## src/rtl/instr_enc_pkg.sv

```systemverilog
// Shared constants for the instruction encoder: request kind codes,
// MIPS opcode/funct fields and the default base address of the output stream.
package instr_enc_pkg;

    localparam logic [31:0] BASE_ADDR_DEFAULT = 32'h0000_3000;

    typedef enum logic [3:0] {
        KIND_NOP  = 4'd0,
        KIND_ADDU = 4'd1,
        KIND_SUBU = 4'd2,
        KIND_ORI  = 4'd3,
        KIND_LW   = 4'd4,
        KIND_SW   = 4'd5,
        KIND_BEQ  = 4'd6,
        KIND_LUI  = 4'd7,
        KIND_JAL  = 4'd8,
        KIND_JR   = 4'd9
    } kind_e;

    localparam logic [3:0] KIND_LAST_LEGAL = 4'd9;

    localparam logic [5:0] OP_RTYPE = 6'h00;
    localparam logic [5:0] OP_ORI   = 6'h0D;
    localparam logic [5:0] OP_LW    = 6'h23;
    localparam logic [5:0] OP_SW    = 6'h2B;
    localparam logic [5:0] OP_BEQ   = 6'h04;
    localparam logic [5:0] OP_LUI   = 6'h0F;
    localparam logic [5:0] OP_JAL   = 6'h03;

    localparam logic [5:0] FN_ADDU  = 6'h21;
    localparam logic [5:0] FN_SUBU  = 6'h23;
    localparam logic [5:0] FN_JR    = 6'h08;

endpackage

```

## src/rtl/instr_fifo.sv

```systemverilog
// Word FIFO holding encoded instructions; the head is presented combinationally
// and reads as zero whenever the FIFO is empty.
module instr_fifo #(
    parameter int DEPTH = 4
) (
    input  logic        clk,
    input  logic        reset,
    input  logic        push,
    input  logic [31:0] push_data,
    input  logic        pop,
    output logic [31:0] pop_data,
    output logic        full,
    output logic        empty
);

    localparam int AW = $clog2(DEPTH);

    logic [31:0] mem [DEPTH];
    // One extra pointer bit separates the full and empty cases.
    logic [AW:0] wr_ptr;
    logic [AW:0] rd_ptr;

    assign empty    = (wr_ptr == rd_ptr);
    assign full     = (wr_ptr[AW] != rd_ptr[AW]) && (wr_ptr[AW-1:0] == rd_ptr[AW-1:0]);
    assign pop_data = empty ? 32'h0 : mem[rd_ptr[AW-1:0]];

    always_ff @(posedge clk) begin
        if (!reset) begin
            wr_ptr <= '0;
            rd_ptr <= '0;
        end else begin
            if (push && !full) begin
                wr_ptr <= wr_ptr + 1'b1;
            end
            if (pop && !empty) begin
                rd_ptr <= rd_ptr + 1'b1;
            end
        end
    end

    always_ff @(posedge clk) begin
        if (push && !full) begin
            mem[wr_ptr[AW-1:0]] <= push_data;
        end
    end

endmodule

```

## src/rtl/instr_encoder.sv

```systemverilog
// Encodes instruction requests into 32-bit MIPS words, queues them in a FIFO
// and streams them out with sequential addresses; illegal kinds raise a sticky error.
module instr_encoder
    import instr_enc_pkg::*;
#(
    parameter int          DEPTH     = 4,
    parameter logic [31:0] BASE_ADDR = BASE_ADDR_DEFAULT
) (
    input  logic        clk,
    input  logic        reset,
    input  logic        in_valid,
    output logic        in_ready,
    input  logic [3:0]  in_kind,
    input  logic [4:0]  in_rs,
    input  logic [4:0]  in_rt,
    input  logic [4:0]  in_rd,
    input  logic [15:0] in_imm,
    input  logic [25:0] in_target,
    output logic        out_valid,
    input  logic        out_ready,
    output logic [31:0] out_instr,
    output logic [31:0] out_addr,
    output logic        err,
    output logic [3:0]  err_kind
);

    // Fields a format does not use are dropped here, so stray inputs never leak.
    function automatic logic [31:0] encode(
        input logic [3:0]  kind,
        input logic [4:0]  rs,
        input logic [4:0]  rt,
        input logic [4:0]  rd,
        input logic [15:0] imm,
        input logic [25:0] target
    );
        case (kind_e'(kind))
            KIND_ADDU: return {OP_RTYPE, rs, rt, rd, 5'b0, FN_ADDU};
            KIND_SUBU: return {OP_RTYPE, rs, rt, rd, 5'b0, FN_SUBU};
            KIND_ORI:  return {OP_ORI, rs, rt, imm};
            KIND_LW:   return {OP_LW, rs, rt, imm};
            KIND_SW:   return {OP_SW, rs, rt, imm};
            KIND_BEQ:  return {OP_BEQ, rs, rt, imm};
            KIND_LUI:  return {OP_LUI, 5'b0, rt, imm};
            KIND_JAL:  return {OP_JAL, target};
            KIND_JR:   return {OP_RTYPE, rs, 15'b0, FN_JR};
            default:   return 32'h0;
        endcase
    endfunction

    logic        full;
    logic        empty;
    logic        accept;
    logic        legal;
    logic        push;
    logic        pop;
    logic [31:0] enc_word;

    assign in_ready  = !full;
    assign out_valid = !empty;
    assign accept    = in_valid && in_ready;
    assign legal     = (in_kind <= KIND_LAST_LEGAL);
    assign push      = accept && legal;
    assign pop       = out_valid && out_ready;
    assign enc_word  = encode(in_kind, in_rs, in_rt, in_rd, in_imm, in_target);

    instr_fifo #(
        .DEPTH(DEPTH)
    ) u_fifo (
        .clk      (clk),
        .reset    (reset),
        .push     (push),
        .push_data(enc_word),
        .pop      (pop),
        .pop_data (out_instr),
        .full     (full),
        .empty    (empty)
    );

    always_ff @(posedge clk) begin
        if (!reset) begin
            out_addr <= BASE_ADDR;
            err      <= 1'b0;
            err_kind <= 4'h0;
        end else begin
            if (pop) begin
                out_addr <= out_addr + 32'd4;
            end
            // Only the first illegal code is kept for diagnosis.
            if (accept && !legal && !err) begin
                err      <= 1'b1;
                err_kind <= in_kind;
            end
        end
    end

endmodule

```

## config.mk

```make
export PLATFORM = asap7
export DESIGN_NAME = instr_encoder
export DESIGN_NICKNAME = d
export VERILOG_FILES = /design/src/rtl/instr_enc_pkg.sv /design/src/rtl/instr_fifo.sv /design/src/rtl/instr_encoder.sv
export SDC_FILE = /design/constraint.sdc
export NUM_CORES = 1
export LEC_CHECK = 0
export ABC_CLOCK_PERIOD_IN_PS = 860
export BUFFER_PORTS_ARGS = -buffer_cell BUFx2_ASAP7_75t_R
export CAP_MARGIN = 25
export CORE_MARGIN = 1
export CORE_UTILIZATION = 45
export CORNER = TC
export DETAILED_ROUTE_END_ITERATION = 10
export GPL_ROUTABILITY_DRIVEN = 0
export GPL_TIMING_DRIVEN = 0
export HOLD_SLACK_MARGIN = 10.0
export PLACE_DENSITY = 0.74
export SYNTH_ARGS = -nofsm -noshare
export SYNTH_HDL_FRONTEND = slang
export SYNTH_SLANG_ARGS = --single-unit
```

## constraint.sdc

```tcl
# times in ps, capacitances in fF
create_clock -name clk -period 860 [get_ports clk]
set_clock_uncertainty 5 [all_clocks]
set_input_delay 129 -clock clk [delete_from_list [all_inputs] [get_ports clk]]
set_output_delay 129 -clock clk [all_outputs]
set_load 5 [all_outputs]
```

==> results of run 1 <==
[how the worst max path moves through the flow]
stage | startpoint | end | cells past startpoint
2_1_floorplan | u_fifo.rd_ptr[0]$_SDFFE_PN0P_ | out_instr[0] | 5
4_1_cts | u_fifo.rd_ptr[0]$_SDFFE_PN0P_ | out_instr[5] | 6
3_3_place_gp | in_kind[1] | u_fifo.mem[2][2]$_DFFE_PP_ | 7
6_report | u_fifo.wr_ptr[1]$_SDFFE_PN0P_ | out_instr[5] | 6
3_5_place_dp | in_kind[1] | u_fifo.mem[2][2]$_DFFE_PP_ | 7
5_1_grt | u_fifo.rd_ptr[0]$_SDFFE_PN0P_ | out_instr[3] | 6
[synth_stat cells]
cell type / n
AND3x1: 29
AND4x1: 3
OR2x4: 1
AO21x1: 36
BUFx3: 7
AOI21x1: 7
DFFHQNx1: 167
OAI21x1: 8
AO31x2: 4
NOR2x1: 8
OR3x1: 19
XNOR2x2: 19
AO32x1: 7
INVx1: 115
AO33x2: 1
AND3x2: 1
OA211x2: 72
NAND2x1: 143
OR5x1: 6
BUFx2: 61
AND5x1: 1
OR4x1: 16
OR3x2: 1
XOR2x2: 5
AO22x1: 10
OA31x2: 2
AO222x2: 5
OR4x2: 2
NOR3x1: 1
OA21x2: 146
OR2x2: 31
TIELOx1: 1
AO221x1: 2
AND2x2: 28
[per-layer routing]
metal  track usage (%)  routed length, um  share of wire, %
M3                20.0               1340                47
M2                23.4               1110                39
M6                   0                  0                 0
M5                2.23                 77               2.7
M4                3.67                332                12
M7                   0                  0                 0
[power by group through the flow]
stage | Combinational (uW) | Sequential [uW] | Clock (uW)
2_1_floorplan | 265 | 385 | 0
5_1_grt | 331 | 382 | 222
4_1_cts | 317 | 379 | 215
3_5_place_dp | 315 | 388 | 0
6_report | 317 | 379 | 214
3_3_place_gp | 313 | 388 | 0
[final cells by class]
type | count | area, um2
clock inverters | 14 | 3.60
multi-input cells | 614 | 62.9
fillers | 1345 | 124
repair buffers | 131 | 9.55
clock buffers | 18 | 3.57
flip-flops and latches | 167 | 48.7
plain buffers | 68 | 5.06
tie cells | 3 | 0.131
inverters | 115 | 5.03
well taps | 120 | 3.50
[cell families (layout without fill, tap and decap cells)]
kind of cell	Yosys count	in the layout	synth area share, %
xor+xnor	24	24	3.16
buf+inv	183	346	8.29
other cells	1	3	0.0359
compound gates	300	300	27.1
simple gates	290	290	21.4
flops	167	167	40.0
[stage by stage]
| step | hold WS (ps) | std cells | worst slack [ps] | area [um2] |
|---|---|---|---|---|
| 6_report | 48.2 | 1250 | 348 | 142 |
| 5_1_grt | 49.2 | 1250 | 335 | 142 |
| 4_1_cts | 48.9 | 1250 | 346 | 142 |
| 3_5_place_dp | 48.8 | 1218 | 435 | 135 |
| 3_3_place_gp | 48.2 | 1218 | 437 | 135 |
| 2_1_floorplan | 47.0 | 967 | 484 | 122 |
[registers in the layout, summed over array words and instances (netlist names), named ones only]
signal	flops
err	1
err_kind	4
u_fifo.wr_ptr	3
u_fifo.rd_ptr	3
out_addr	30
u_fifo.mem	124
[critical path, stage by stage, from the launching register on]
cell	delay [ps]
DFFHQNx1	74
XNOR2x2	50
AND3x1	31
INVx1	31
BUFx2	44
OA21x2	29
BUFx2	27
==> impl_metrics.toml, run 1 <==
[pwr]
pwr-share-seq_pct = 41.7
ir_drop_v = 0.00307
switching_share_pct = 32.5
p_switching_uw = 295
power_uw = 909
powerDensity_mw_per_mm2 = 6400
leakagePower_uw = 0.130
pwr-share-clk_pct = 23.5
power_frac_comb_pct = 34.8
internal_power_uw = 614

[detailed_routing]
vias = 9130
ant_nets = 0
drt_iter0_drc = 224
first_pass_iters = 4
vias_per_cell = 7.30
avgRoutedWirePerCell_um = 2.28
drc = 0
routed_wl_mm = 2.86

[yosys]
avgSynthCellArea_um2 = 0.126
yosysTopAreaCell = "DFFHQNx1"
ys_ff_latch = 167
yosysWarnings = 1
synth_area_leaders = "DFFHQNx1 40%, OA21x2 12%, NAND2x1 10%"
synth_top_area_share_pct = 40.0
netlist_area_um2 = 122
synth.distinct_cells = 34
synth-seq-area-share_pct = 40.0
synthCells = 965

[floorplan]
start_util_pct = 45.8
die_w_um = 18.4
core_area_um2 = 266
rows = 60
die_h_um = 18.4
dieArea_um2 = 340
pin_count = 136

[cts]
insertion_delay_ps = 87
cts.sinks = 167
h-tree-depth = 4
cts_resized = 0
clk_pin_slew_worst_paths_ps = 20
cts-root-buf = "BUFx4"
cts_buffers = 17
postCtsSetupBuffers = 0
cts_tree = "built"
clk_path_buf_depth = 2
cts_hold_buf = 0

[sta]
min_period_ps = 512
grt_setup_unrepaired = "no"
slew_headroom_pct = 69.6
slew_violations = 0
hold_viol_final = 0
fmax_mhz = 1950
fin_setup_tns_ps = 0
worst_slew_pin_slew_ps = 97.1
setup_viol = 0
fin_crit_sh_pct = 59.5

[global_route]
grt_pass1_wl_mm = 4.40
grt_start_max_net_pins = 20
grt_pass1_vias = 8476
track_usage_pct = 10.1
overflow = 0

[worst_setup_path]
r2r_start = "u_fifo.wr_ptr[1]$_SDFFE_PN0P_"
reg2reg_depth = 6
critPathRequiredTime_ps = 726
crit_fanout = 10
arrival_ps = 378
r2r_end = "u_fifo.mem[2][2]$_DFFE_PP_"
crit_type = "reg2out"
startpoint_type = "flip-flop"
timing.reg2reg.setup_slack_ps = 509
endpoint_kind = "output port"

[cells_and_area]
mostFrequentLayoutCells = "192 x BUFx2, 167 x DFFHQNx1, 146 x OA21x2"
final_common_cell = "BUFx2"
antenna_cells = 0
post-route-util_pct = 53.4
area_delta_synth_final_pct = 16.7
nets = 1182
drive_gt1_share_pct = 48.6

[min_path]
hold_path_class = "reg2reg"
whs_endpoint = "err$_SDFFE_PN0P_"
hold_depth = 1
hp-start = "err$_SDFFE_PN0P_"

[run_status]
status = "completed"

[placement]
dp_hpwl_mm = 2.07
io_buffers = 131

[run]
max-cap-violations = 0
(Power assumes the default switching activity.)
==> run 2: changes to the inputs <==
Settings changed: ABC_CLOCK_PERIOD_IN_PS 860 to 430, PLACE_DENSITY 0.74 to 0.76.
Clock period 860 ps to 430 ps, I/O delays scaled along.
==> impl_metrics.toml, run 2 (synthesis results as in run 1) <==
[run_status]
status = "completed"

[sta]
fin_crit_sh_pct = 96.6
slew_violations = 0
setup_viol = 0
hold_viol_final = 0
worst_slew_pin_slew_ps = 104
slew_headroom_pct = 67.6
fmax_mhz = 2410
min_period_ps = 415
grt_setup_unrepaired = "no"
fin_setup_tns_ps = 0

[global_route]
grt_pass1_wl_mm = 4.43
busiest_layer = "M2"
track_usage_pct = 10.2
overflow = 0
grt_start_max_net_pins = 17
use_m3_pct = 20.7
grt_use_m4_pct = 3.76
grt_pass1_vias = 8737
use_m2_pct = 23.1

[worst_setup_path]
path_buf_inv = 4
critPathRequiredTime_ps = 361
path_common_cell = "BUFx3"
endpoint_kind = "output port"
arrival_ps = 346
cpLargestDelayFamily = "buffers and inverters"
max_stage_delay_ps = 50
startpoint_type = "flip-flop"
slowest_stage = "DFFHQNx1"
timing.reg2reg.setup_slack_ps = 79
worstPathCellList = "BUFx3 > XNOR2x2 > AND3x2 > INVx2 > BUFx3 > OA21x2 > BUFx2"
crit_type = "reg2out"
crit_fanout = 10

[detailed_routing]
first_pass_iters = 4
routed_wl_mm = 2.87
m3_length_mm = 1.37
drt_iter0_drc = 220
dr_wl_m4_um = 337
vias_per_cell = 7.37
wl_m2_mm = 1.09
vias = 9237
ant_nets = 0
avgRoutedWirePerCell_um = 2.29
drc = 0

[placement]
io_buffers = 131
dp_hpwl_mm = 2.07

[floorplan]
pin_count = 136
die_h_um = 18.4
die_w_um = 18.4
core_area_um2 = 266
start_util_pct = 45.8
dieArea_um2 = 340
rows = 60

[cells_and_area]
antenna_cells = 0
largest_reg_flops = 124
nets = 1185
register_area_um2 = 48.7
num-fill-cells = 1384
multi_input_area_um2 = 62.9
drive_gt1_share_pct = 48.9
mostFrequentLayoutCells = "191 x BUFx2, 167 x DFFHQNx1, 146 x OA21x2"
area_delta_synth_final_pct = 16.6
final_common_cell = "BUFx2"

[cts]
cts_buffers = 17
cts_tree = "built"
cts-root-buf = "BUFx4"
insertion_delay_ps = 88
clk_pin_slew_worst_paths_ps = 20
h-tree-depth = 4
clk_path_buf_depth = 2
cts.sinks = 167

[pwr]
p_switching_uw = 567
powerDensity_mw_per_mm2 = 12900
pwr-share-clk_pct = 23.9
switching_share_pct = 30.9
power_frac_comb_pct = 34.8
pwr-share-seq_pct = 41.4
power_uw = 1830
leakagePower_uw = 0.130
ir_drop_v = 0.00677
internal_power_uw = 1270

[min_path]
hold_path_class = "in2reg"

[run]
max-cap-violations = 0
run 2: changes by cell type in the layout (fill, tap and decap cells not counted), moves of 2 or more:
cell,before,now
BUFx3,7,12
BUFx24,0,2
CKINVDCx10,2,0
CKINVDCx5p33,1,3
CKINVDCx9p33,2,0
INVx3,0,2
INVx5,1,3
INVx6,3,1
INVx8,2,0
run 2: worst paths after layout:
check / end / cells past startpoint / from
setup reg to reg: u_fifo.mem[2][4]$_DFFE_PP_ / 7 / u_fifo.wr_ptr[1]$_SDFFE_PN0P_
setup / recovery: out_instr[20] / 7 / u_fifo.wr_ptr[0]$_SDFFE_PN0P_
hold reg to reg: err_kind[3]$_SDFFE_PN0P_ / 1 / err_kind[3]$_SDFFE_PN0P_
hold / removal: out_addr[12]$_SDFFE_PN1P_ / 3 / reset
run 2: cell type report:
class,count,share of cell area (%)
buffer,68,3.60
clock buffer,21,3.18
clock inverter,11,1.57
inverter,115,3.55
multi-input combinational,614,44.3
sequential,167,34.3
tap,120,2.47
tie,3,0.0925
timing repair buffer,134,6.90
run 2: worst min-delay path, stage by stage:
cell     delay [ps]
BUFx2            16
BUFx2            31
NAND2x1          12
run 2: power by group through the flow:
stage | registers (uW) | clock network [uW] | logic (uW)
after floorplan | 770 | 0 | 531
after global placement | 776 | 0 | 625
after detailed placement | 777 | 0 | 630
after CTS | 759 | 438 | 637
after global routing | 764 | 453 | 666
final | 758 | 438 | 637
run 2: through the flow:
step	cell area [um2]	util (%)	setup WS, ps	hold WS [ps]	instances
2_1_floorplan	122	-	118	47.0	967
3_3_place_gp	135	50.7	69.9	48.2	1218
3_5_place_dp	135	50.7	70.6	48.8	1218
4_1_cts	142	53.4	3.04	16.4	1253
5_1_grt	142	53.4	1.73	15.9	1253
6_report	142	53.4	14.7	17.7	1253
run 2: repair_timing:
action | in CTS | in global routing
gates resized for setup | 4 | 1
hold buffers | 1 | 0
setup buffers | 2 | 0
setup endpoints to repair | 29 | 29
hold endpoints to repair | 23 | 0
run 2: metal layers:
layer,part of all wire [%],vias up
M1,-,3567
M2,38,5000
M3,48,575
M4,12,95
M5,2.7,0
M6,0,0
M7,0,-
==> run 3: changes to the inputs <==
Settings changed: CORE_UTILIZATION 45 to 35, CTS_BUF_LIST set to BUFx4_ASAP7_75t_R, PLACE_DENSITY 0.76 to 0.64.
==> impl_metrics.toml, run 3 (synthesis results as in run 1) <==
[cells_and_area]
layout.cells.non_filler = 1270
antenna_cells = 0
mostFrequentLayoutCells = "191 x BUFx2, 167 x DFFHQNx1, 146 x OA21x2"
multi_input_area_um2 = 62.9
register_area_um2 = 48.7
final_common_cell = "BUFx2"
nets = 1186
drive_gt1_share_pct = 48.9
largest_reg_flops = 124
area_delta_synth_final_pct = 14.2
num-fill-cells = 1705

[run]
max-cap-violations = 0

[detailed_routing]
vias_per_cell = 7.21
m3_length_mm = 1.41
wl_m2_mm = 1.24
vias = 9156
drc = 0
dr_wl_m4_um = 257
drt_iter0_drc = 157
avgRoutedWirePerCell_um = 2.35
ant_nets = 0
first_pass_iters = 4
routed_wl_mm = 2.99

[worst_setup_path]
max_stage_delay_ps = 52
cpLargestDelayFamily = "buffers and inverters"
worstSetupPathDepth = 7
worstPathCellList = "BUFx3 > XNOR2x2 > AND3x2 > INVx2 > BUFx3 > OA21x2 > BUFx2"
crit_fanout = 10
slowest_stage = "DFFHQNx1"
path_buf_inv = 4
endpoint_kind = "output port"
reg2reg_depth = 7
crit_type = "reg2out"
critPathRequiredTime_ps = 361
path_common_cell = "BUFx3"
arrival_ps = 341
startpoint_type = "flip-flop"

[pwr]
switching_share_pct = 33.0
leakagePower_uw = 0.126
p_switching_uw = 548
internal_power_uw = 1110
powerDensity_mw_per_mm2 = 12000
power_frac_comb_pct = 38.5
ir_drop_v = 0.00289
pwr-share-seq_pct = 45.3
pwr-share-clk_pct = 16.1

[sta]
fin_setup_tns_ps = 0
setup_viol = 0
slew_violations = 0
holdWs_ps = 24.6
hold_viol_final = 0
fmax_mhz = 2430
worst_slew_pin_slew_ps = 98.1
grt_setup_unrepaired = "no"
min_period_ps = 411
fin_ws_ps = 19.2
fin_crit_sh_pct = 95.5
slew_headroom_pct = 69.3

[cts]
cts_buffers = 17
cts_tree = "built"
cts-root-buf = "BUFx4"
h-tree-depth = 4
insertion_delay_ps = 78
cts.sinks = 167
clk_path_buf_depth = 2
clk_pin_slew_worst_paths_ps = 28

[placement]
dp.cells = 1234
io_buffers = 131
place_ws_ps = 62.5
dp_hpwl_mm = 2.17

[floorplan]
rows = 68
die_w_um = 20.6
die_h_um = 20.6
pin_count = 136
start_util_pct = 35.7
dieArea_um2 = 426
core_area_um2 = 341

[min_path]
hold_path_class = "in2reg"
hold_depth = 3

[global_route]
grt_pass1_wl_mm = 4.46
overflow = 0
grt_start_max_net_pins = 17
grt_pass1_vias = 8385
track_usage_pct = 8.37

[run_status]
status = "completed"
==> run 3: cell count changes in the layout (fill, tap and decap cells not counted) <==
cell          previous run  this run
INVx2                    1         6
BUFx10                  17         0
INVx3                    2         1
INVx5                    3         4
INVx4                    0         2
CKINVDCx6p67             2         0
INVx6                    1         2
BUFx24                   2         0
BUFx4                    1        17
CKINVDCx5p33             3         1
==> run 3: power by group through the flow <==
stage | clock network, uW | registers, uW | logic, uW
6_report | 268 | 753 | 640
5_1_grt | 283 | 760 | 667
4_1_cts | 271 | 754 | 641
3_5_place_dp | 0 | 776 | 633
3_3_place_gp | 0 | 776 | 630
2_1_floorplan | 0 | 770 | 531
==> run 3: per-stage QoR <==
| stage | utilization [%] | power, uW | area (um2) |
|---|---|---|---|
| 6_report | 40.7 | 1660 | 139 |
| 5_1_grt | 40.7 | 1710 | 139 |
| 4_1_cts | 40.7 | 1670 | 139 |
| 3_5_place_dp | 39.7 | 1410 | 135 |
| 3_3_place_gp | 39.7 | 1410 | 135 |
| 2_1_floorplan | - | 1300 | 122 |
==> run 3: tightest hold or removal path, stage by stage <==
cell and delay, ps:
BUFx2 15, BUFx2 31, NAND2x1 13
==> run 3: timing repair <==
action / CTS / global route
hold endpoints to repair: 15 / 0
endpoints found under the setup margin: 29 / 10
hold buffers: 2 / 0
setup buffers: 2 / 0
gates cloned: 0 / 0
resized for setup: 4 / 1
==> run 3: worst paths after layout <==
path / to / slack [ps] / from
worst min register to register: err$_SDFFE_PN0P_ / 48 / err$_SDFFE_PN0P_
worst max-delay path: out_instr[3] / 19 / u_fifo.wr_ptr[0]$_SDFFE_PN0P_
worst min-delay path: out_addr[12]$_SDFFE_PN1P_ / 25 / reset
worst max register to register: u_fifo.mem[2][0]$_DFFE_PP_ / 79 / u_fifo.rd_ptr[0]$_SDFFE_PN0P_
==> run 3: layer usage <==
layer,track usage (%),share of wire [%],up-vias
M1,-,-,3569
M2,19.6,42,5005
M3,16.6,47,495
M4,2.54,8.6,87
M5,1.94,2.7,0
M6,0,0,0
M7,0,0,-
==> run 3: cell type report <==
cell class | count | share of cell area (%)
Timing Repair Buffer | 135 | 7.10
Tap cell | 136 | 2.85
Inverter | 115 | 3.63
Multi-Input combinational cell | 614 | 45.3
Sequential cell | 167 | 35.0
Buffer | 68 | 3.67
Clock inverter | 15 | 1.08
Tie cell | 3 | 0.0944
Clock buffer | 17 | 1.25
